===== config.mk =====
export PLATFORM = asap7
export DESIGN_NAME = estagio_busca
export DESIGN_NICKNAME = d
export VERILOG_FILES = /design/src/rtl/pipeline_pkg.sv /design/src/rtl/reg_if_id.sv /design/src/rtl/estagio_busca.sv
export SDC_FILE = /design/constraint.sdc
export NUM_CORES = 1
export LEC_CHECK = 0
export BUFFER_PORTS_ARGS = -buffer_cell BUFx2_ASAP7_75t_R
export CAP_MARGIN = 10
export CORE_MARGIN = 1.5
export CORE_UTILIZATION = 45
export CORNER = WC
export DETAILED_ROUTE_END_ITERATION = 8
export MAX_ROUTING_LAYER = M5
export PLACE_DENSITY = 0.67
export SLEW_MARGIN = 40
export SYNTH_ARGS = -nofsm -noshare
export SYNTH_HDL_FRONTEND = slang
export SYNTH_SLANG_ARGS = --single-unit

===== constraint.sdc =====
# times in ps, capacitances in fF
create_clock -name clk -period 1441 [get_ports clk]
set_clock_uncertainty 5 [all_clocks]
set_input_delay 288.2 -clock clk [delete_from_list [all_inputs] [get_ports clk]]
set_output_delay 288.2 -clock clk [all_outputs]
set_load 0.5 [all_outputs]

===== src/rtl/pipeline_pkg.sv =====
// Shared pipeline definitions: reset constants, fetch FSM encoding and the
// IF/ID bundle handed from fetch to decode.
package pipeline_pkg;

  localparam logic [31:0] RESET_PC  = 32'h0000_0000;
  localparam logic [31:0] NOP_INSTR = 32'h0000_0013;  // addi x0,x0,0

  typedef enum logic [1:0] {
    S_REQ,
    S_WAIT,
    S_KILL
  } fetch_state_e;

  typedef struct packed {
    logic        valid;
    logic [31:0] instr;
    logic [31:0] pc;
    logic [31:0] pc4;
  } if_id_t;

  function automatic if_id_t make_if_id(input logic [31:0] instr,
                                        input logic [31:0] pc);
    if_id_t b;
    b.valid = 1'b1;
    b.instr = instr;
    b.pc    = pc;
    b.pc4   = pc + 32'd4;
    return b;
  endfunction

endpackage


===== src/rtl/reg_if_id.sv =====
// IF/ID pipeline register: flush has priority, load captures the next bundle,
// otherwise contents are held (stall).
module reg_if_id #(
  parameter logic [31:0] NOP_INSTR = pipeline_pkg::NOP_INSTR
) (
  input  logic                clk,
  input  logic                reset,
  input  logic                flush,
  input  logic                load,
  input  pipeline_pkg::if_id_t d,
  output pipeline_pkg::if_id_t q
);

  // NOTE: state is written only with <= inside the async-reset flop so every
  // reader samples the pre-edge value; blocking here would race the readers.
  always_ff @(posedge clk or negedge reset) begin
    if (!reset) begin
      q <= '{valid: 1'b0, instr: NOP_INSTR, pc: 32'h0, pc4: 32'h0};
    end else if (flush) begin
      q.valid <= 1'b0;
      q.instr <= NOP_INSTR;
    end else if (load) begin
      q <= d;
    end
  end

endmodule


===== src/rtl/estagio_busca.sv =====
// Instruction-fetch stage: owns the PC, runs the single-outstanding fetch
// handshake, buffers one word during ID stalls and feeds the IF/ID register.
module estagio_busca #(
  parameter logic [31:0] RESET_PC  = pipeline_pkg::RESET_PC,
  parameter logic [31:0] NOP_INSTR = pipeline_pkg::NOP_INSTR
) (
  input  logic        clk,
  input  logic        reset,
  output logic        imem_req,
  output logic [31:0] imem_addr,
  input  logic        imem_ready,
  input  logic        imem_rvalid,
  input  logic [31:0] imem_rdata,
  input  logic        stall_id,
  input  logic        redirect,
  input  logic [31:0] redirect_pc,
  output logic        if_id_valid,
  output logic [31:0] if_id_instr,
  output logic [31:0] if_id_pc,
  output logic [31:0] if_id_pc4
);

  import pipeline_pkg::*;

  fetch_state_e state_q, state_d;
  logic [31:0]  pc_q, pc_d;
  logic [31:0]  fetch_pc_q, fetch_pc_d;
  if_id_t       hold_q, hold_d;      // hold_q.valid doubles as "buffer full"
  if_id_t       if_id_q, if_id_d;
  logic         accept, deliver, advance;

  // State register
  always_ff @(posedge clk or negedge reset) begin
    if (!reset) begin
      state_q    <= S_REQ;
      pc_q       <= RESET_PC;
      fetch_pc_q <= 32'h0;
      hold_q     <= '{valid: 1'b0, instr: NOP_INSTR, pc: 32'h0, pc4: 32'h0};
    end else begin
      state_q    <= state_d;
      pc_q       <= pc_d;
      fetch_pc_q <= fetch_pc_d;
      hold_q     <= hold_d;
    end
  end

  // Next-state logic; a redirect kills whatever response is still owed.
  // NOTE: every always_comb target gets a default first so no path infers a latch.
  always_comb begin
    state_d = state_q;
    unique case (state_q)
      S_REQ:  if (accept) state_d = redirect ? S_KILL : S_WAIT;
      S_WAIT: if (imem_rvalid) state_d = S_REQ;
              else if (redirect) state_d = S_KILL;
      S_KILL: if (imem_rvalid) state_d = S_REQ;
      default: state_d = S_REQ;
    endcase
  end

  // Output logic; the request is gated by reset so nothing issues while held.
  always_comb begin
    imem_req = reset && (state_q == S_REQ) && !hold_q.valid;
    accept   = imem_req && imem_ready;
    deliver  = (state_q == S_WAIT) && imem_rvalid && !redirect;
  end

  // PC, hold buffer and IF/ID next values
  always_comb begin
    advance    = !if_id_q.valid || !stall_id;
    pc_d       = pc_q;
    fetch_pc_d = fetch_pc_q;
    hold_d     = hold_q;
    if_id_d    = '{valid: 1'b0, instr: NOP_INSTR, pc: if_id_q.pc, pc4: if_id_q.pc4};

    if (redirect)    pc_d = {redirect_pc[31:2], 2'b00};
    else if (accept) pc_d = pc_q + 32'd4;
    if (accept)      fetch_pc_d = pc_q;

    if (redirect) begin
      hold_d.valid = 1'b0;
    end else if (advance && hold_q.valid) begin
      if_id_d      = hold_q;
      hold_d.valid = 1'b0;
    end else if (deliver && advance) begin
      if_id_d = make_if_id(imem_rdata, fetch_pc_q);
    end else if (deliver) begin
      hold_d = make_if_id(imem_rdata, fetch_pc_q);
    end
  end

  reg_if_id #(.NOP_INSTR(NOP_INSTR)) u_reg_if_id (
    .clk   (clk),
    .reset (reset),
    .flush (redirect),
    .load  (advance),
    .d     (if_id_d),
    .q     (if_id_q)
  );

  assign imem_addr   = pc_q;
  assign if_id_valid = if_id_q.valid;
  assign if_id_instr = if_id_q.instr;
  assign if_id_pc    = if_id_q.pc;
  assign if_id_pc4   = if_id_q.pc4;

endmodule


==> metrics.md, run 1 <==
| Metric | Value |
|---|---|
| Router iterations before antenna repair | 4 |
| FF-to-FF Start | fetch_pc_q[2] |
| RSZ-0062 raised after global routing | false |
| Least-Margin Pin Slew | 186 ps |
| WHS Path Cells | 1 |
| Syn Area/Cell | 0.147 sq um |
| Async SR Flop Fraction | 1.00 |
| Total GRT Usage | 0.116 |
| Vias in the first global route | between 10000 and 15000 |
| Max Slew Vio Count | 0 |
| Cells after synthesis | approximately 1200 |
| Hold Path Origin | hold_q[60] |
| Combinational power share | 0.237 |
| Crit path DAT | around 460 ps |
| Final Hold Vio Count | 0 |
| Largest net degree at the start of global routing | 94 |
| Row count | 73 |
| Fraction of layout cells with a size suffix above 1 | 0.301 |
| Die W | 23.0 um |
| M4 Wirelength | 475 um |
| Top Ports | 200 |
| Detail Placement HPWL | 2840 um |
| Status | completed |
| HP Class | reg -> reg |
| Net Sw Frac | 0.295 |
| Filler Cell Count | 2136 |
| Die area | 531 sq um |
| Area leader, netlist | DFFASRHQNx1 |
| Nets@finish | 1712 |
| Drt via density | 7.10 |
| Worst Reg-to-Reg Cells | 6 |
| Hold-fix buffers, CTS | 0 |
| Detail Route Antenna Nets | 0 |
| Syn. warnings | 1 |
| M4 GRT Util | 0.0293 |
| R2R Path End | hold_q[31] |
| DR WL/cell | about 2.2 um |
| Global Route M3 Usage | 0.168 |
| Switching power of the nets | 0.128 mW |
| Sequential area share after synthesis | 0.520 |
| Worst-skew pair later-pin latency | 153 ps |
| Post-CTS sizing | 0 |
| Slew headroom | 0.418 |
| CTS tree | built |
| Final WS setup | 683 ps |
| Worst slack at placement | approximately 600 ps |
| Non-Filler Instances | 1809 |
| Pint | 0.303 mW |
| Placed insts | roughly 1700 |
| Sequential share of power | 0.459 |
| Mapped Area | ~180 sq um |
| Placer Congestion | 0.596 |
| Antenna Cells | 0 |
| TritonCTS buffer count | 31 |
| Clock sink count | 248 |
| Initial drt markers | 387 |
| R2R Setup Slk | 784 ps |
| CP endpoint kind | output pin |
| Post CTS Setup Buffer Count | 0 |
| H-Tree Depth | 1 |
| Critical path fanouts, max | 28 |
| Total number of vias | around 13000 |
| Crit path required time | 1148 ps |
| FF+latch count, synth | 248 |
| Area contributors post-synth | DFFASRHQNx1, AO21x1, AOI21x1, INVx1, BUFx2 |
| Power density over cell area | 1990 mW/mm^2 |
| M2 usage | 0.224 |
| Root Driver | BUFx4 |
| MaxCap Viol Count | 0 |
| IO buf count | 191 |
| Critical path class | in -> out |
| GRT overflow | 0 |
| Clock power share | 0.305 |
| Routed M2 length | 1600 um |
| Leak | between 2000 and 2500 nW |
| Commonest cells after routing, fill and taps aside | DFFASRHQNx1, TIEHIx1, BUFx2, INVx1, AO21x1 |
| Final period util | 0.526 |
| Synth cell types | 28 |
| Wire length of the first global-routing pass | 6220 um |
| Die height | 23.0 um |
| Final setup TNS | 0 ps |
| Most Crowded Layer GR | M2 |
| Number of remaining DRC errors | 0 |
| Count of final setup violators | 0 |
| Peak VDD IR | roughly 0.00065 V |
| Yosys top cell area share | 0.520 |
| WL final | around 4000 um |
| Core ar. | 395 sq um |
| CTS max path bufs | 3 |
| Primary FF master, synth | DFFASRHQNx1 |
| Synthesis-to-layout area growth | 20.3% |
| Fmax | 1.32 GHz |
| M3 WL | about 1900 um |
| Hold path endpoint | hold_q[60] |
| Final core occ | 0.551 |
| Clock transition at path regs | 24 ps |
| Crit path time final | 758 ps |
| Initial Utilization | 0.458 |
| CP Launch Type | primary input |
| Design Power | 0.434 mW |
==> cells in the mapped netlist (31+ instances only) <==
| master | number |
|---|---|
| AND2x2 | 50 |
| AND3x1 | 74 |
| AO21x1 | 111 |
| AO221x1 | 31 |
| AOI21x1 | 72 |
| BUFx2 | 97 |
| DFFASRHQNx1 | 248 |
| INVx1 | 168 |
| NAND2x1 | 51 |
| NOR2x1 | 36 |
| OA211x2 | 43 |
| OA21x2 | 50 |
| OAI21x1 | 36 |
| OR2x2 | 42 |
| OR3x1 | 47 |
==> worst max-delay path by stage <==
stage                     depth (start not counted)  slack (ps)                to  startpoint
after floorplan                                   8         784     imem_addr[19]       reset
after global placement                            7         548  u_reg_if_id.q[8]    redirect
after detailed placement                          8         598        hold_q[30]    redirect
after CTS                                         3         690          imem_req       reset
after global routing                              3         683          imem_req       reset
final                                             3         683          imem_req       reset
==> worst max-delay path, stage by stage <==
cell and delay [ps]:
BUFx8 46, AND4x1 77, BUFx2 42
==> flip-flops by register name (all words and copies together) (netlist names) <==
register and count:
state_q 2, u_reg_if_id.q 93, hold_q 93, fetch_pc_q 30, imem_addr 30
==> per-layer routing <==
metal | up-vias | part of all wire
M1 | 4663 | -
M2 | 7173 | 0.39
M3 | 887 | 0.46
M4 | 117 | 0.12
M5 | 0 | 0.030
M6 | 0 | 0
M7 | - | 0
==> layout make-up <==
cell class / instances / area, sq um / area share
multi-input cells: 708 / 72.0 / 0.331
tie cells: 254 / 11.1 / 0.0511
flip-flops and latches: 248 / 94.0 / 0.432
clock inverters: 1 / 0.0729 / 0.000335
repair buffers: 231 / 21.1 / 0.0972
clock buffers: 53 / 7.61 / 0.0350
well taps: 146 / 4.26 / 0.0196
inverters: 168 / 7.35 / 0.0338
==> cell families after synthesis <==
family          synth area share
buf+inv                   0.0818
xor+xnor                  0.0239
simple gates               0.164
other cells             0.000484
flops                      0.520
compound gates             0.211
==> power groups by stage <==
stage          Combinational [mW]  Sequential (mW)  Clock (mW)
2_1_floorplan              0.0690            0.193           0
3_3_place_gp                0.101            0.202           0
3_5_place_dp                0.103            0.202           0
4_1_cts                     0.103            0.199       0.134
5_1_grt                     0.110            0.201       0.140
6_report                    0.103            0.199       0.132
==> per-stage QoR <==
| stage | instance area, sq um | hold slack, ps |
|---|---|---|
| global route | 218 | 80.1 |
| global placement | 204 | 77.1 |
| detailed placement | 207 | 78.3 |
| CTS | 215 | 78.2 |
| finish | 218 | 77.0 |
| floorplan | 192 | 74.8 |
No activity file was read; power rests on OpenSTA's default activity.
==> run 2: changes to the inputs <==
--- a/config.mk
+++ b/config.mk
@@ -12,7 +12,7 @@
 export CORNER = WC
 export DETAILED_ROUTE_END_ITERATION = 8
 export MAX_ROUTING_LAYER = M5
-export PLACE_DENSITY = 0.67
+export PLACE_DENSITY = 0.69
 export SLEW_MARGIN = 40
 export SYNTH_ARGS = -nofsm -noshare
 export SYNTH_HDL_FRONTEND = slang
==> constraint.sdc (replaced) <==
# times in ps, capacitances in fF
create_clock -name clk -period 610 [get_ports clk]
set_clock_uncertainty 5 [all_clocks]
set_input_delay 122 -clock clk [delete_from_list [all_inputs] [get_ports clk]]
set_output_delay 122 -clock clk [all_outputs]
set_load 0.5 [all_outputs]
==> metrics.md, run 2 (synthesized netlist as in run 1, its figures left out) <==
| Metric | Value |
|---|---|
| Top Ports | 200 |
| Critical-path cell list | OR4x1 -> OR4x1 -> OR4x1 -> OR3x1 -> XOR2x2 -> AO21x1 |
| Core ar. | 395 sq um |
| Final Hold Vio Count | 0 |
| RSZ-0062 raised after global routing | false |
| Crit path required time | 723 ps |
| Post-CTS sizing | 0 |
| Final setup TNS | 0 ps |
| Largest net degree at the start of global routing | 80 |
| Critical path fanouts, max | 7 |
| Initial drt markers | about 410 |
| Final period util | 0.881 |
| Count of final setup violators | 0 |
| Die W | 23.0 um |
| Clock sink count | 248 |
| Buf/Inv on CP | 0 |
| CTS max path bufs | 3 |
| GRT overflow | 0 |
| CP endpoint kind | flip-flop |
| Root Driver | BUFx4 |
| Number of remaining DRC errors | 0 |
| Status | completed |
| Total GRT Usage | 0.119 |
| Row count | 73 |
| Design Power | 1.06 mW |
| Detail Placement HPWL | 2930 um |
| Final WS setup | 72.3 ps |
| Die area | ~530 sq um |
| Commonest non-fill, non-tap cell in the layout | BUFx2 |
| Wire length of the first global-routing pass | 6430 um |
| CTS tree | built |
| Initial Utilization | 0.458 |
| Fraction of layout cells with a size suffix above 1 | 0.334 |
| Power density over cell area | 4760 mW/mm^2 |
| TritonCTS buffer count | 31 |
| Worst-skew pair later-pin latency | 154 ps |
| Synthesis-to-layout area growth | 22.8% |
| Peak VDD IR | about 0.0015 V |
| Worst slack at placement | 69.9 ps |
| Drt via density | 7.00 |
| Die height | 23.0 um |
| Router iterations before antenna repair | 4 |
| IO buf count | approximately 190 |
| Vias in the first global route | 12000 |
| Non-Filler Instances | about 1900 |
| Max Slew Vio Count | 0 |
| Nets@finish | between 1500 and 2000 |
| Least-Margin Pin Slew | 182 ps |
| Placer Congestion | 0.594 |
| Detail Route Antenna Nets | 0 |
| Critical Path Slowest Stage Cell | OR4x1 |
| MaxCap Viol Count | 0 |
| Total number of vias | 13300 |
| Biggest regs | hold_q (93), u_reg_if_id.q (93) |
| Placed insts | 1779 |
| Commonest cells after routing, fill and taps aside | BUFx2, DFFASRHQNx1, TIEHIx1, INVx1, AO21x1 |
| H-Tree Depth | 1 |
| Slew headroom | 0.430 |
| Slowest stage delay, CP | 97 ps |
| Antenna Cells | 0 |
| Critical path's top delay family | simple AND/OR/NAND/NOR gates |
| Leak | 2240 nW |
| Crit path time final | 538 ps |
| WL final | 4130 um |
| Fmax | approximately 1.9 GHz |
| Crit path top cell by count | OR4x1 |
| Critical path class | reg -> reg |
| Crit path DAT | 651 ps |
| Clock transition at path regs | 24 ps |
| DR WL/cell | ~2.2 um |
| CP Launch Type | flip-flop |
| HP Class | in -> reg |
-- run 2: changes by cell type in the layout (fill, tap and decap cells not counted) --
cell and change:
BUFx2 +87, BUFx3 -1, BUFx5 +1, BUFx16f -6
BUFx6f +1, BUFx10 +3, BUFx12f -3, INVx3 +1
BUFx8 +2, BUFx4 -2
-- run 2: cell type report --
class                           count  area [sq um]
Fill cell                        2068           173
Clock buffer                       54          8.28
Sequential cell                   248          94.0
Timing Repair Buffer              312          25.0
Tap cell                          146          4.26
Multi-Input combinational cell    708          72.0
Tie cell                          254          11.1
Inverter                          168          7.35
Clock inverter                      2         0.146
-- run 2: worst paths after layout --
check,slack [ps],end,cells past startpoint,start
min,15,imem_addr[23],4,redirect_pc[23]
min reg2reg,78,hold_q[42],1,hold_q[42]
max in group asynchronous,292,fetch_pc_q[29],8,reset
max,72,hold_q[31],6,fetch_pc_q[9]
max reg2reg,72,hold_q[31],6,fetch_pc_q[9]
min in group asynchronous,20,hold_q[38],3,reset
-- run 2: worst reg2reg max path: cells and delay by family, from the launching register on --
family           cells  stage delay [ps]
XOR/XNOR             1               58
AND/OR/NAND/NOR      4              319
flip-flops           1               92
AO/OA/AOI/OAI        1               29
-- run 2: metrics by stage --
step           instance area [sq um]  utilization  hold WS, ps
6_report                         222        0.563         15.4
3_3_place_gp                     208        0.526         76.9
3_5_place_dp                     209        0.529         78.3
4_1_cts                          221        0.559         4.88
5_1_grt                          222        0.563        0.364
2_1_floorplan                    192            -         74.2
-- run 2: report_power, final --
| part | switching, mW | leakage [nW] | total [mW] | internal (mW) |
|---|---|---|---|---|
| sequential | 0.0465 | 620 | 0.450 | 0.403 |
| clock | 0.134 | 155 | 0.335 | 0.201 |
| combinational | 0.128 | 1470 | 0.272 | 0.142 |
| total | 0.309 | 2240 | 1.06 | 0.746 |
-- run 2: repair_timing --
item                                   CTS  global route
setup buffers                            0             0
setup endpoints to repair                0             0
hold buffers                            51             2
endpoints found under the hold margin   51            14
-- run 2: per-layer routing --
layer | routed length [um] | vias up | GRT usage
M2 | 1570 | 7353 | 0.227
M7 | 0 | - | -
M6 | 0 | 0 | -
M3 | 1920 | 975 | 0.176
M1 | - | 4827 | -
M5 | 105 | 0 | 0.0176
M4 | 531 | 98 | 0.0288
